## src/rtl/vga_timing_gen.sv

```systemverilog
// 640x480@60 VGA timing from a 50 MHz clock: divide-by-2 pixel enable, h/v counters,
// coordinate output to the colour logic and registered ADV7123 DAC pin drive.
module vga_timing_gen #(
  parameter int H_ACTIVE = 640,
  parameter int H_FP     = 16,
  parameter int H_SYNC   = 96,
  parameter int H_BP     = 48,
  parameter int V_ACTIVE = 480,
  parameter int V_FP     = 10,
  parameter int V_SYNC   = 2,
  parameter int V_BP     = 33
) (
  input  logic        CLOCK_50,
  input  logic        reset,
  input  logic [23:0] rgb_in,
  output logic [9:0]  pixel_x,
  output logic [9:0]  pixel_y,
  output logic        pixel_valid,
  output logic        frame_start,
  output logic        VGA_CLK,
  output logic        VGA_HS,
  output logic        VGA_VS,
  output logic        VGA_BLANK_N,
  output logic        VGA_SYNC_N,
  output logic [7:0]  VGA_R,
  output logic [7:0]  VGA_G,
  output logic [7:0]  VGA_B
);

  localparam logic [9:0] H_ACT  = 10'(H_ACTIVE);
  localparam logic [9:0] HS_BEG = 10'(H_ACTIVE + H_FP);
  localparam logic [9:0] HS_END = 10'(H_ACTIVE + H_FP + H_SYNC);
  localparam logic [9:0] H_LAST = 10'(H_ACTIVE + H_FP + H_SYNC + H_BP - 1);
  localparam logic [9:0] V_ACT  = 10'(V_ACTIVE);
  localparam logic [9:0] VS_BEG = 10'(V_ACTIVE + V_FP);
  localparam logic [9:0] VS_END = 10'(V_ACTIVE + V_FP + V_SYNC);
  localparam logic [9:0] V_LAST = 10'(V_ACTIVE + V_FP + V_SYNC + V_BP - 1);

  logic        div_q;
  logic        pix_en;
  logic [9:0]  h_q, h_d, v_q, v_d;
  logic        active;
  logic        hs_q, hs_d, vs_q, vs_d, blank_n_q;
  logic [23:0] rgb_q, rgb_d;

  assign pix_en = div_q;
  assign active = (h_q < H_ACT) && (v_q < V_ACT);

  always_comb begin
    h_d   = h_q;
    v_d   = v_q;
    hs_d  = ~((h_q >= HS_BEG) && (h_q < HS_END));
    vs_d  = ~((v_q >= VS_BEG) && (v_q < VS_END));
    rgb_d = active ? rgb_in : 24'h0;
    if (pix_en) begin
      if (h_q == H_LAST) begin
        h_d = 10'd0;
        v_d = (v_q == V_LAST) ? 10'd0 : v_q + 10'd1;
      end else begin
        h_d = h_q + 10'd1;
      end
    end
  end

  // Pins load only on pixel-enable edges, so they trail the presented count by one pixel.
  always_ff @(posedge CLOCK_50 or posedge reset) begin
    if (reset) begin
      div_q     <= 1'b0;
      h_q       <= 10'd0;
      v_q       <= 10'd0;
      hs_q      <= 1'b1;
      vs_q      <= 1'b1;
      blank_n_q <= 1'b0;
      rgb_q     <= 24'h0;
    end else begin
      div_q <= ~div_q;
      h_q   <= h_d;
      v_q   <= v_d;
      if (pix_en) begin
        hs_q      <= hs_d;
        vs_q      <= vs_d;
        blank_n_q <= active;
        rgb_q     <= rgb_d;
      end
    end
  end

  assign pixel_x     = h_q;
  assign pixel_y     = v_q;
  assign pixel_valid = active;
  assign frame_start = pix_en && (h_q == 10'd0) && (v_q == 10'd0);
  // div_q is itself a register; the DAC samples on its rising edge, mid-way through each pixel.
  assign VGA_CLK     = div_q;
  assign VGA_HS      = hs_q;
  assign VGA_VS      = vs_q;
  assign VGA_BLANK_N = blank_n_q;
  assign VGA_SYNC_N  = 1'b0;
  assign VGA_R       = rgb_q[23:16];
  assign VGA_G       = rgb_q[15:8];
  assign VGA_B       = rgb_q[7:0];

endmodule

```

## config.mk

```make
export PLATFORM = ihp-sg13g2
export DESIGN_NAME = vga_timing_gen
export DESIGN_NICKNAME = d
export VERILOG_FILES = /design/src/rtl/vga_timing_gen.sv
export SDC_FILE = /design/constraint.sdc
export NUM_CORES = 1
export LEC_CHECK = 0
export ABC_CLOCK_PERIOD_IN_PS = 2800
export BUFFER_PORTS_ARGS = -buffer_cell sg13g2_buf_2
export CORE_UTILIZATION = 55
export DETAILED_ROUTE_END_ITERATION = 7
export PLACE_DENSITY = 0.95
export REMOVE_ABC_BUFFERS = 1
export SYNTH_ARGS = -nofsm -noshare
export SYNTH_HDL_FRONTEND = slang
export SYNTH_SLANG_ARGS = --single-unit
```

## constraint.sdc

```tcl
create_clock -name CLOCK_50 -period 2.8 [get_ports CLOCK_50]
set_input_delay 0.42 -clock CLOCK_50 [delete_from_list [all_inputs] [get_ports CLOCK_50]]
set_output_delay 0.42 -clock CLOCK_50 [all_outputs]
set_load 0.005 [all_outputs]
```

# == Yosys cells after proc, flatten, opt, wreduce, memory -nomap -nowiden ==
# Index checks and enable logic that the tools add are counted.
# op_classes
bitwise,3
n_lt_le_gt_ge,6
add_sub_neg,2
n_div,0
eq_ne,2
n_mux,3
n_reduce_logical,8
mul,0
shifts,0
# op_table
cell,n
$mux 24,1
$add 10x1->10 const B,2
$eq 10x10->1 const B,2
$logic_not 10->1,2
$lt 10x10->1 const B,2
$lt 10x9->1 const B,2
$mux 10,2
$ge 10x10->1 const B,1
$ge 10x9->1 const B,1
$logic_and 1x1->1,5
$not 1->1,3
$reduce_and 2->1,1
# totals
out_inout_bits,51
rom_bits,0
ram_bits,0
latchBits,0
wordCells,31
memories,0
reg_bits,48

# == Longest topological paths before layout ==
# Gate-level depths: netlist (run 1).
# logic_depth
word_depth,3
mapped_depth,6
depth_no_buf,4

# == Least setup slack after synthesis (run 1) ==
# Ideal clock, no wire load.
# synth_path
path_type,reg-to-output
start,"reg h_q[8], in the netlist pixel_x[8]"
end,out pixel_valid
n_path_buf,3
setup_slack_ns,1.595
t_arrival_ns,0.785
stages_incl_launch_ff,7
path_cell_list,dfrbpq_1 -> buf_1 -> o21ai_1 -> nand3b_1 -> buf_2 -> buf_1 -> inv_1
# synth_via
elab_chain_len,2
# synth_rtl
element,line_no,text
"start, declared",41,"logic [9:0] h_q, h_d, v_q, v_d;"
"start signal, assigned",69,h_q <= 10'd0;
"start signal, assigned",77,h_q <= h_d;
$lt 10x10->1,47,assign active = (h_q < H_ACT) && (v_q < V_ACT);
$logic_and 1x1->1,47,
"end, declared",18,"output logic pixel_valid,"
# No other way between the ends.

# == Final worst setup path (run 1) ==
# layout_path
start,"reg h_q[9], in the netlist pixel_x[9]"
end,out frame_start
# layout_via
elab_chain_len,3
# layout_rtl
element,line_no,text
$logic_not 10->1,91,assign frame_start = pix_en && (h_q == 10'd0) && (v_q == 10'd0);
$logic_and 1x1->1 (2 in series),91,
"end, declared",19,"output logic frame_start,"
# No other way between the ends.

==> results of run 1 <==
-- cells in the final DEF (no fill, tap or decap) --
cell type	instances
buf_2	75
o21ai_1	36
nand2_1	58
and2_1	5
and4_1	3
and3_1	1
nor3_1	2
inv_1	8
a21oi_1	2
or3_1	1
nand3_1	16
and4_2	1
dfrbpq_1	48
or4_1	1
nand4_1	11
and3_2	1
nor4_1	5
buf_4	9
xor2_1	3
buf_1	22
nand3b_1	1
tielo	1
nor2_1	5
a221oi_1	2
a21o_1	1
xnor2_1	10
-- Yosys cell counts, types with 3 or more instances --
cell	count	area (um2)
nor2_1	5	36.3
nand4_1	11	120
dfrbpq_1	48	2350
and4_1	3	43.5
buf_1	8	58.1
nand3_1	16	145
inv_1	8	43.5
nand2_1	58	421
and2_1	5	45.4
nor4_1	5	54.4
o21ai_1	36	327
buf_2	4	36.3
xnor2_1	10	145
xor2_1	3	43.5
-- power groups by stage --
stage	clock [mW]	combinational [mW]	sequential, mW
3_3_place_gp	0	0.0454	0.937
4_1_cts	0.262	0.0476	0.928
5_1_grt	0.289	0.0518	0.928
6_report	0.259	0.0472	0.928
2_1_floorplan	0	0.0151	0.938
3_5_place_dp	0	0.0473	0.938
-- through the flow --
stage | util | area (um2) | worst slack [ns] | cells
after global placement | 0.673 | 4780 | 1.52 | 319
final | 0.692 | 4910 | 1.24 | 328
after floorplan | - | 3940 | 1.33 | 222
after detailed placement | 0.673 | 4780 | 1.49 | 319
after global routing | 0.692 | 4910 | 1.09 | 328
after CTS | 0.692 | 4910 | 1.24 | 328
-- kinds of logic (layout without fill, tap and decap cells) --
kind of cell	after synthesis	in the layout
AND/OR/NAND/NOR	111	111
flip-flops	48	48
AO/OA/AOI/OAI	41	41
buffers and inverters	22	114
XOR/XNOR	13	13
other	1	1
-- sequential cells by signal (all words and copies together) (netlist names) --
| signal | cells |
|---|---|
| VGA_BLANK_N | 1 |
| VGA_CLK | 1 |
| VGA_HS | 1 |
| VGA_VS | 1 |
| pixel_x | 10 |
| pixel_y | 10 |
| rgb_q | 24 |
-- path summary, 6_finish.rpt --
path                               end
min in group asynchronous    rgb_q[11]
max in group asynchronous   pixel_x[6]
hold reg to reg              rgb_q[17]
setup reg to reg              rgb_q[0]
hold / removal               rgb_q[17]
setup / recovery           frame_start
-- routing by layer --
| metal | global-route usage | vias up |
|---|---|---|
| Metal1 | - | 1036 |
| Metal2 | 0.209 | 878 |
| Metal3 | 0.124 | 35 |
| Metal4 | 0 | 0 |
| Metal5 | 0 | - |
-- critical path, cell delays in order (launching register included) --
cell and delay (ns):
dfrbpq_1 0.18, buf_1 0.12, nor4_1 0.16, nand4_1 0.15, nor4_1 0.18, buf_2 0.12
-- final cells by class --
| cell class | count | share of cell area |
|---|---|---|
| clock buffers | 9 | 0.0266 |
| inverters | 8 | 0.00886 |
| multi-input cells | 165 | 0.314 |
| flip-flops and latches | 48 | 0.479 |
| tie cells | 1 | 0.00148 |
| repair buffers | 97 | 0.171 |
==> flow_summary.yaml, run 1 <==
worst_setup_path:
  critPathArrivalTime_ns: 1.14
  critPathKind: "register to output pin"
  crit_start: "pixel_x[9]"
  path_max_fanout: 8
  timing.rr.start: "VGA_CLK"
  required_ns: 2.38
  critPathCaptureType: "output pin"
  startpoint_type: "register"
  r2r_slack_ns: 1.49
  rr_worst_depth: 7
clocking:
  clkLatencyLatePin_ns: 0.23
  h-tree-depth: 3
  numClockSinks: 48
  cts_resized: 0
  postCtsSetupBuffers: 0
  clockBufferDepth: 2
  hold_buffers: 0
  cts_tree: "built"
  clk_pin_slew_ns: 0.05
  numCtsBuffers: 9
  root_buffer: "buf_4"
floorplan:
  io-pin-count: 77
  row_count: 22
  fp.dieH_um: 121
  die_w_um: 121
  start_util: 0.575
  tap_cells: 0
  die_area_mm2: 0.0147
  placeableCoreArea_mm2: 0.00711
yosys:
  synth.yosys.warnings: 1
  ys_types: 26
  syn_area_per_cell_um2: 17.3
  ys_seq_area_frac: 0.576
  synth-xor-area-share: 0.0462
  ys.flop_type: "dfrbpq_1"
  synth_compound_area_frac: 0.0946
  yosys.area_share.simple: 0.236
  yosys_register_bits: 48
  synthMuxAreaShare: 0
  synth_comb_area_leader: "simple AND/OR/NAND/NOR gates"
  mappedNetlistArea_mm2: 0.00408
  synthCells: 236
detailed_routing:
  via_per_inst: 5.94
  wl_mm: 8.61
  highest_layer: "Metal4"
  wl_metal3_mm: 3.82
  drtAntennaViolNets: 0
  metal2Wirelength_mm: 4.59
  route.detailed.wl_per_inst_um: 26.3
  vias: 1949
  drc: 0
  firstDrtPassIters: 4
  wl_metal4_um: 199
  drt_iter0_drc: 129
sta:
  rsz0062_at_grt: "no"
  fin_crit_sh: 0.559
  hold_violations: 0
  maxSlewViolCount: 0
  slew_headroom: 0.864
  fanout_violations: 0
  skew_ns: 0.00597
  setup_tns_ns: 0
  timing.fmax_ghz: 0.639
  setup_viol: 0
  fin_crit_ns: 1.56
  tightest_slew_ns: 0.341
  holdWs_ns: 0.293
layout:
  antenna_cells: 0
  fin_nets: 356
  multi_input_area_mm2: 0.00154
  regArea_mm2: 0.00235
  fill_cells: 330
  area_growth_pct: 20.3
  drive_gt1_frac: 0.262
pwr:
  internal_power_mw: 1.06
  power.density_mw_per_mm2: 251
  clockPowerShare: 0.210
  leakagePower_nw: 169
  power.total_mw: 1.23
  pwr-share-comb: 0.038
  seq_power_share: 0.752
  p_sw_mw: 0.170
  ir_drop_uv: 2140
  switching_share: 0.138
status:
  status: "completed"
global_routing:
  grt_pass1_wl_mm: 13.2
  grt_pass1_vias: 1970
  grt_usage: 0.0809
  antenna_found_initial: 0
  grt.overflow.total: 0
  grt_max_degree: 9
min_path:
  holdCritPathClass: "register to register"
  min_from: "rgb_q[17]"
  holdPathStages: 2
flow_run:
  max-cap-violations: 0
place:
  dp_hpwl_mm: 6.88
  numPortBuffers: 75
  gp_congestion: 0.491
Note: power is estimated with default switching activity, not from simulation.
==> inputs of run 2 (changes only) <==
- ABC_CLOCK_PERIOD_IN_PS: 2800 -> 1620
- CORE_UTILIZATION: 55 -> 52
- PLACE_DENSITY: 0.95 -> 0.94
- clock period: 2.8 -> 1.62 ns (I/O delays scaled with it)
==> run 2 against run 1 <==
Compared with the run above: register-to-register slack worse by 1.1 ns; largest power group unchanged; via count up 4.3%; routed wire length up 2.5%; critical path type unchanged; flip-flop and latch count unchanged; global-route usage down 0.11 points; setup slack worse by 1.0 ns; combinational power up 77%; final cell count up 1.5%.
==> flow_summary.yaml, run 2 (synthesized netlist as in run 1, its figures left out) <==
global_routing:
  top_usage_layer: "Metal2"
  antenna_found_initial: 0
  use_metal2: 0.216
  grt_pass1_wl_mm: 13.8
  grt_usage: 0.0798
  grt_use_metal3: 0.117
  grt_pass1_vias: 2050
  grt_util_metal4: 0
  grt_max_degree: 9
  grt.overflow.total: 0
min_path:
  holdPathStages: 3
  holdCritPathClass: "input port to register"
layout:
  largest_reg_flops: 24
  area_growth_pct: 21.5
  antenna_cells: 0
  fin_cells: 333
  drive_gt1_frac: 0.264
  regMostFlops: "rgb_q"
  final_cell_mix: "buf_2, nand2_1, dfrbpq_1"
  fill_cells: 396
  fin_nets: 361
  layout_commonest_cell: "buf_2"
worst_setup_path:
  crit_path_cell_trace: "nor4_1 -> nand4_1 -> nor4_2 -> buf_2"
  path_max_fanout: 6
  slowest_delay_ns: 0.25
  startpoint_type: "register"
  critPathArrivalTime_ns: 1.19
  critPathKind: "register to output pin"
  critPathCaptureType: "output pin"
  rr_worst_depth: 5
  critPathSlowestCell: "dfrbpq_1"
  required_ns: 1.38
sta:
  slew_headroom: 0.863
  maxSlewViolCount: 0
  fin_crit_ns: 1.43
  fin_crit_sh: 0.882
  hold_violations: 0
  setup_tns_ns: 0
  rsz0062_at_grt: "no"
  tightest_slew_ns: 0.344
  timing.fmax_ghz: 0.700
  fanout_violations: 0
  skew_ns: 0.00744
  worst_slack_ns: 0.191
  setup_viol: 0
clocking:
  h-tree-depth: 3
  clockBufferDepth: 2
  root_buffer: "buf_4"
  clk_pin_slew_ns: 0.05
  numCtsBuffers: 9
  numClockSinks: 48
  clkLatencyLatePin_ns: 0.22
  cts_tree: "built"
floorplan:
  io-pin-count: 77
  placeableCoreArea_mm2: 0.00768
  die_w_um: 124
  row_count: 23
  tap_cells: 0
  start_util: 0.532
  die_area_mm2: 0.0153
  fp.dieH_um: 124
pwr:
  leakagePower_nw: 197
  power.density_mw_per_mm2: 429
  ir_drop_uv: 2670
  power.total_mw: 2.13
detailed_routing:
  vias: 2032
  drtAntennaViolNets: 0
  route.detailed.wl_per_inst_um: 26.5
  wl_mm: 8.83
  via_per_inst: 6.10
  drt_iter0_drc: 120
  drc: 0
  firstDrtPassIters: 4
place:
  numPortBuffers: 75
  dp_slack_ns: 0.400
  dp_hpwl_mm: 6.98
  placedCellCount: 324
  gp_congestion: 0.555
flow_run:
  max-cap-violations: 0
status:
  status: "completed"
==> run 2: final timing paths <==
kind                       slack (ns)  startpoint           to
max                              0.19  pixel_y[4]  frame_start
min                              0.19  rgb_in[17]    rgb_q[17]
max reg2reg                      0.36  pixel_x[7]   pixel_y[7]
min reg2reg                      0.29    rgb_q[8]     rgb_q[8]
max in group asynchronous        0.78       reset   pixel_x[7]
min in group asynchronous        0.38       reset    rgb_q[11]
==> run 2: timing repair <==
item,in CTS,in global routing
resized for setup,0,1
endpoints found under the setup margin,0,1
hold buffers,0,0
setup buffers,0,0
hold endpoints to repair,0,0
==> run 2: cell type report <==
class | instances | area [um2] | area share
clock buffers | 9 | 131 | 0.0263
multi-input cells | 165 | 1550 | 0.313
repair buffers | 102 | 878 | 0.177
flip-flops and latches | 48 | 2350 | 0.474
inverters | 8 | 43.5 | 0.00878
tie cells | 1 | 7.26 | 0.00146
==> run 2: per-stage QoR <==
step	hold WS [ns]	util	instance area, um2
finish	0.195	0.646	4960
global route	0.172	0.646	4960
global placement	0.276	0.628	4820
detailed placement	0.280	0.628	4820
floorplan	0.275	-	3940
CTS	0.182	0.645	4950
==> run 2: per-layer routing <==
| metal | wire, um | vias up | part of all wire |
|---|---|---|---|
| Metal1 | - | 1043 | - |
| Metal5 | 0 | - | 0 |
| Metal3 | 3870 | 46 | 0.44 |
| Metal2 | 4650 | 943 | 0.53 |
| Metal4 | 313 | 0 | 0.035 |
==> run 2: power breakdown <==
group	switching, mW	internal, mW	total [mW]
sequential	0.00954	1.59	1.60
clock	0.239	0.204	0.443
combinational	0.0412	0.0423	0.0835
==> run 2: worst max-delay path, delay by kind of cell, from the launching register on <==
family	cells	cell delay (ns)
flops	1	0.25
simple gates	3	0.60
buf+inv	1	0.12
==> inputs of run 3 (changes only) <==
- ABC_CLOCK_PERIOD_IN_PS: 1620 -> not set
- RECOVER_POWER: not set -> 50
- TNS_END_PERCENT: not set -> 1
==> run 3 against run 2 <==
Compared with the run above: sequential power hardly changed; clock power up 0.9%; setup slack improved by 0.0058 ns; final cell count stayed put; hold slack got worse by 0.0036 ns; clock skew fell by 0.00053 ns; die area unchanged; cell area is 1.1% lower; register-to-register slack hardly changed; combinational power is 7.9% lower.
==> flow_summary.yaml, run 3 (synthesized netlist as in run 1, its figures left out) <==
status:
  status: "completed"
floorplan:
  io-pin-count: 77
  die_area_mm2: 0.0153
  fp.dieH_um: 124
  start_util: 0.532
  tap_cells: 0
  row_count: 23
  placeableCoreArea_mm2: 0.00768
  die_w_um: 124
worst_setup_path:
  cp_top_family: "simple AND/OR/NAND/NOR gates"
  required_ns: 1.38
  slowest_delay_ns: 0.25
  crit_path_cell_trace: "nor4_1 -> nand4_1 -> nor4_2 -> buf_2"
  path_max_fanout: 6
  timing.critical_path.buf_inv: 1
  critPathSlowestCell: "dfrbpq_1"
  critPathArrivalTime_ns: 1.18
  critPathCaptureType: "output pin"
  critPathKind: "register to output pin"
  startpoint_type: "register"
sta:
  fin_crit_ns: 1.42
  maxSlewViolCount: 0
  setup_viol: 0
  timing.fmax_ghz: 0.703
  fanout_violations: 0
  setup_tns_ns: 0
  fin_crit_sh: 0.879
  hold_violations: 0
  rsz0062_at_grt: "no"
  worst_slack_ns: 0.197
  slew_headroom: 0.863
  skew_ns: 0.00692
  tightest_slew_ns: 0.343
pwr:
  power.total_mw: 2.13
  switching_share: 0.137
  leakagePower_nw: 196
  seq_power_share: 0.754
  clockPowerShare: 0.210
  internal_power_mw: 1.83
  p_sw_mw: 0.292
  power.density_mw_per_mm2: 433
  pwr-share-comb: 0.036
  ir_drop_uv: 2470
clocking:
  hold_buffers: 0
  clk_pin_slew_ns: 0.05
  numCtsBuffers: 9
  root_buffer: "buf_4"
  numClockSinks: 48
  clkLatencyLatePin_ns: 0.23
  cts_tree: "built"
  h-tree-depth: 3
  clockBufferDepth: 2
min_path:
  holdCritPathClass: "input port to register"
layout:
  layout_commonest_cell: "nand2_1"
  largest_reg_flops: 24
  fin_nets: 361
  utilization: 0.639
  final_cell_mix: "nand2_1, buf_1, dfrbpq_1"
  area_growth_pct: 20.1
  drive_gt1_frac: 0.171
  regMostFlops: "rgb_q"
  antenna_cells: 0
  fill_cells: 412
detailed_routing:
  drt_iter0_drc: 105
  drtAntennaViolNets: 0
  wl_mm: 8.75
  firstDrtPassIters: 4
  vias: 2039
  via_per_inst: 6.12
  route.detailed.wl_per_inst_um: 26.3
  drc: 0
global_routing:
  grt_pass1_wl_mm: 13.8
  grt_pass1_vias: 2050
  grt.overflow.total: 0
  antenna_found_initial: 0
  grt_max_degree: 9
  grt_usage: 0.0798
place:
  dp_slack_ns: 0.400
  gp_congestion: 0.555
  numPortBuffers: 75
  dp_hpwl_mm: 6.98
flow_run:
  max-cap-violations: 0
-- run 3: layout make-up --
| cell class | instances | area (um2) | share of cell area |
|---|---|---|---|
| Timing Repair Buffer | 102 | 824 | 0.168 |
| Inverter | 8 | 43.5 | 0.00888 |
| Tie cell | 1 | 7.26 | 0.00148 |
| Multi-Input combinational cell | 165 | 1550 | 0.316 |
| Sequential cell | 48 | 2350 | 0.479 |
| Clock buffer | 9 | 131 | 0.0266 |
-- run 3: worst paths after layout --
check	slack [ns]	start	depth (start not counted)	endpoint
worst min register to register	0.29	rgb_q[8]	2	rgb_q[8]
min in group asynchronous	0.36	reset	2	rgb_q[11]
worst min-delay path	0.19	rgb_in[17]	3	rgb_q[17]
worst max-delay path	0.20	pixel_y[4]	4	frame_start
max in group asynchronous	0.74	reset	4	pixel_y[2]
worst max register to register	0.35	pixel_x[1]	4	pixel_x[7]
-- run 3: stage by stage --
| stage | instance area (um2) | hold slack, ns | instances |
|---|---|---|---|
| floorplan | 3940 | 0.275 | 222 |
| global placement | 4820 | 0.276 | 324 |
| detailed placement | 4820 | 0.280 | 324 |
| CTS | 4950 | 0.182 | 333 |
| global route | 4910 | 0.172 | 333 |
| finish | 4910 | 0.191 | 333 |
-- run 3: power groups by stage --
stage / clock network, mW / registers [mW] / logic (mW)
after global routing: 0.494 / 1.60 / 0.0853
after detailed placement: 0 / 1.62 / 0.0833
after global placement: 0 / 1.62 / 0.0798
after floorplan: 0 / 1.62 / 0.0261
after CTS: 0.451 / 1.60 / 0.0842
final: 0.447 / 1.60 / 0.0769
-- run 3: worst register-to-register path, stage delays in order (launching register included) --
cell and delay, ns:
dfrbpq_1 0.25, and4_1 0.25, nand3_1 0.33, nor2_1 0.18, xor2_1 0.14
-- run 3: what timing repair did --
action	CTS	global route
setup buffers	0	0
setup endpoints to repair	0	1
resized for setup	0	1
-- run 3: routing by layer --
| metal | vias up | wire (um) | track usage |
|---|---|---|---|
| Metal4 | 0 | 335 | 0 |
| Metal5 | - | 0 | 0 |
| Metal3 | 65 | 3830 | 0.117 |
| Metal1 | 1043 | - | - |
| Metal2 | 931 | 4580 | 0.216 |
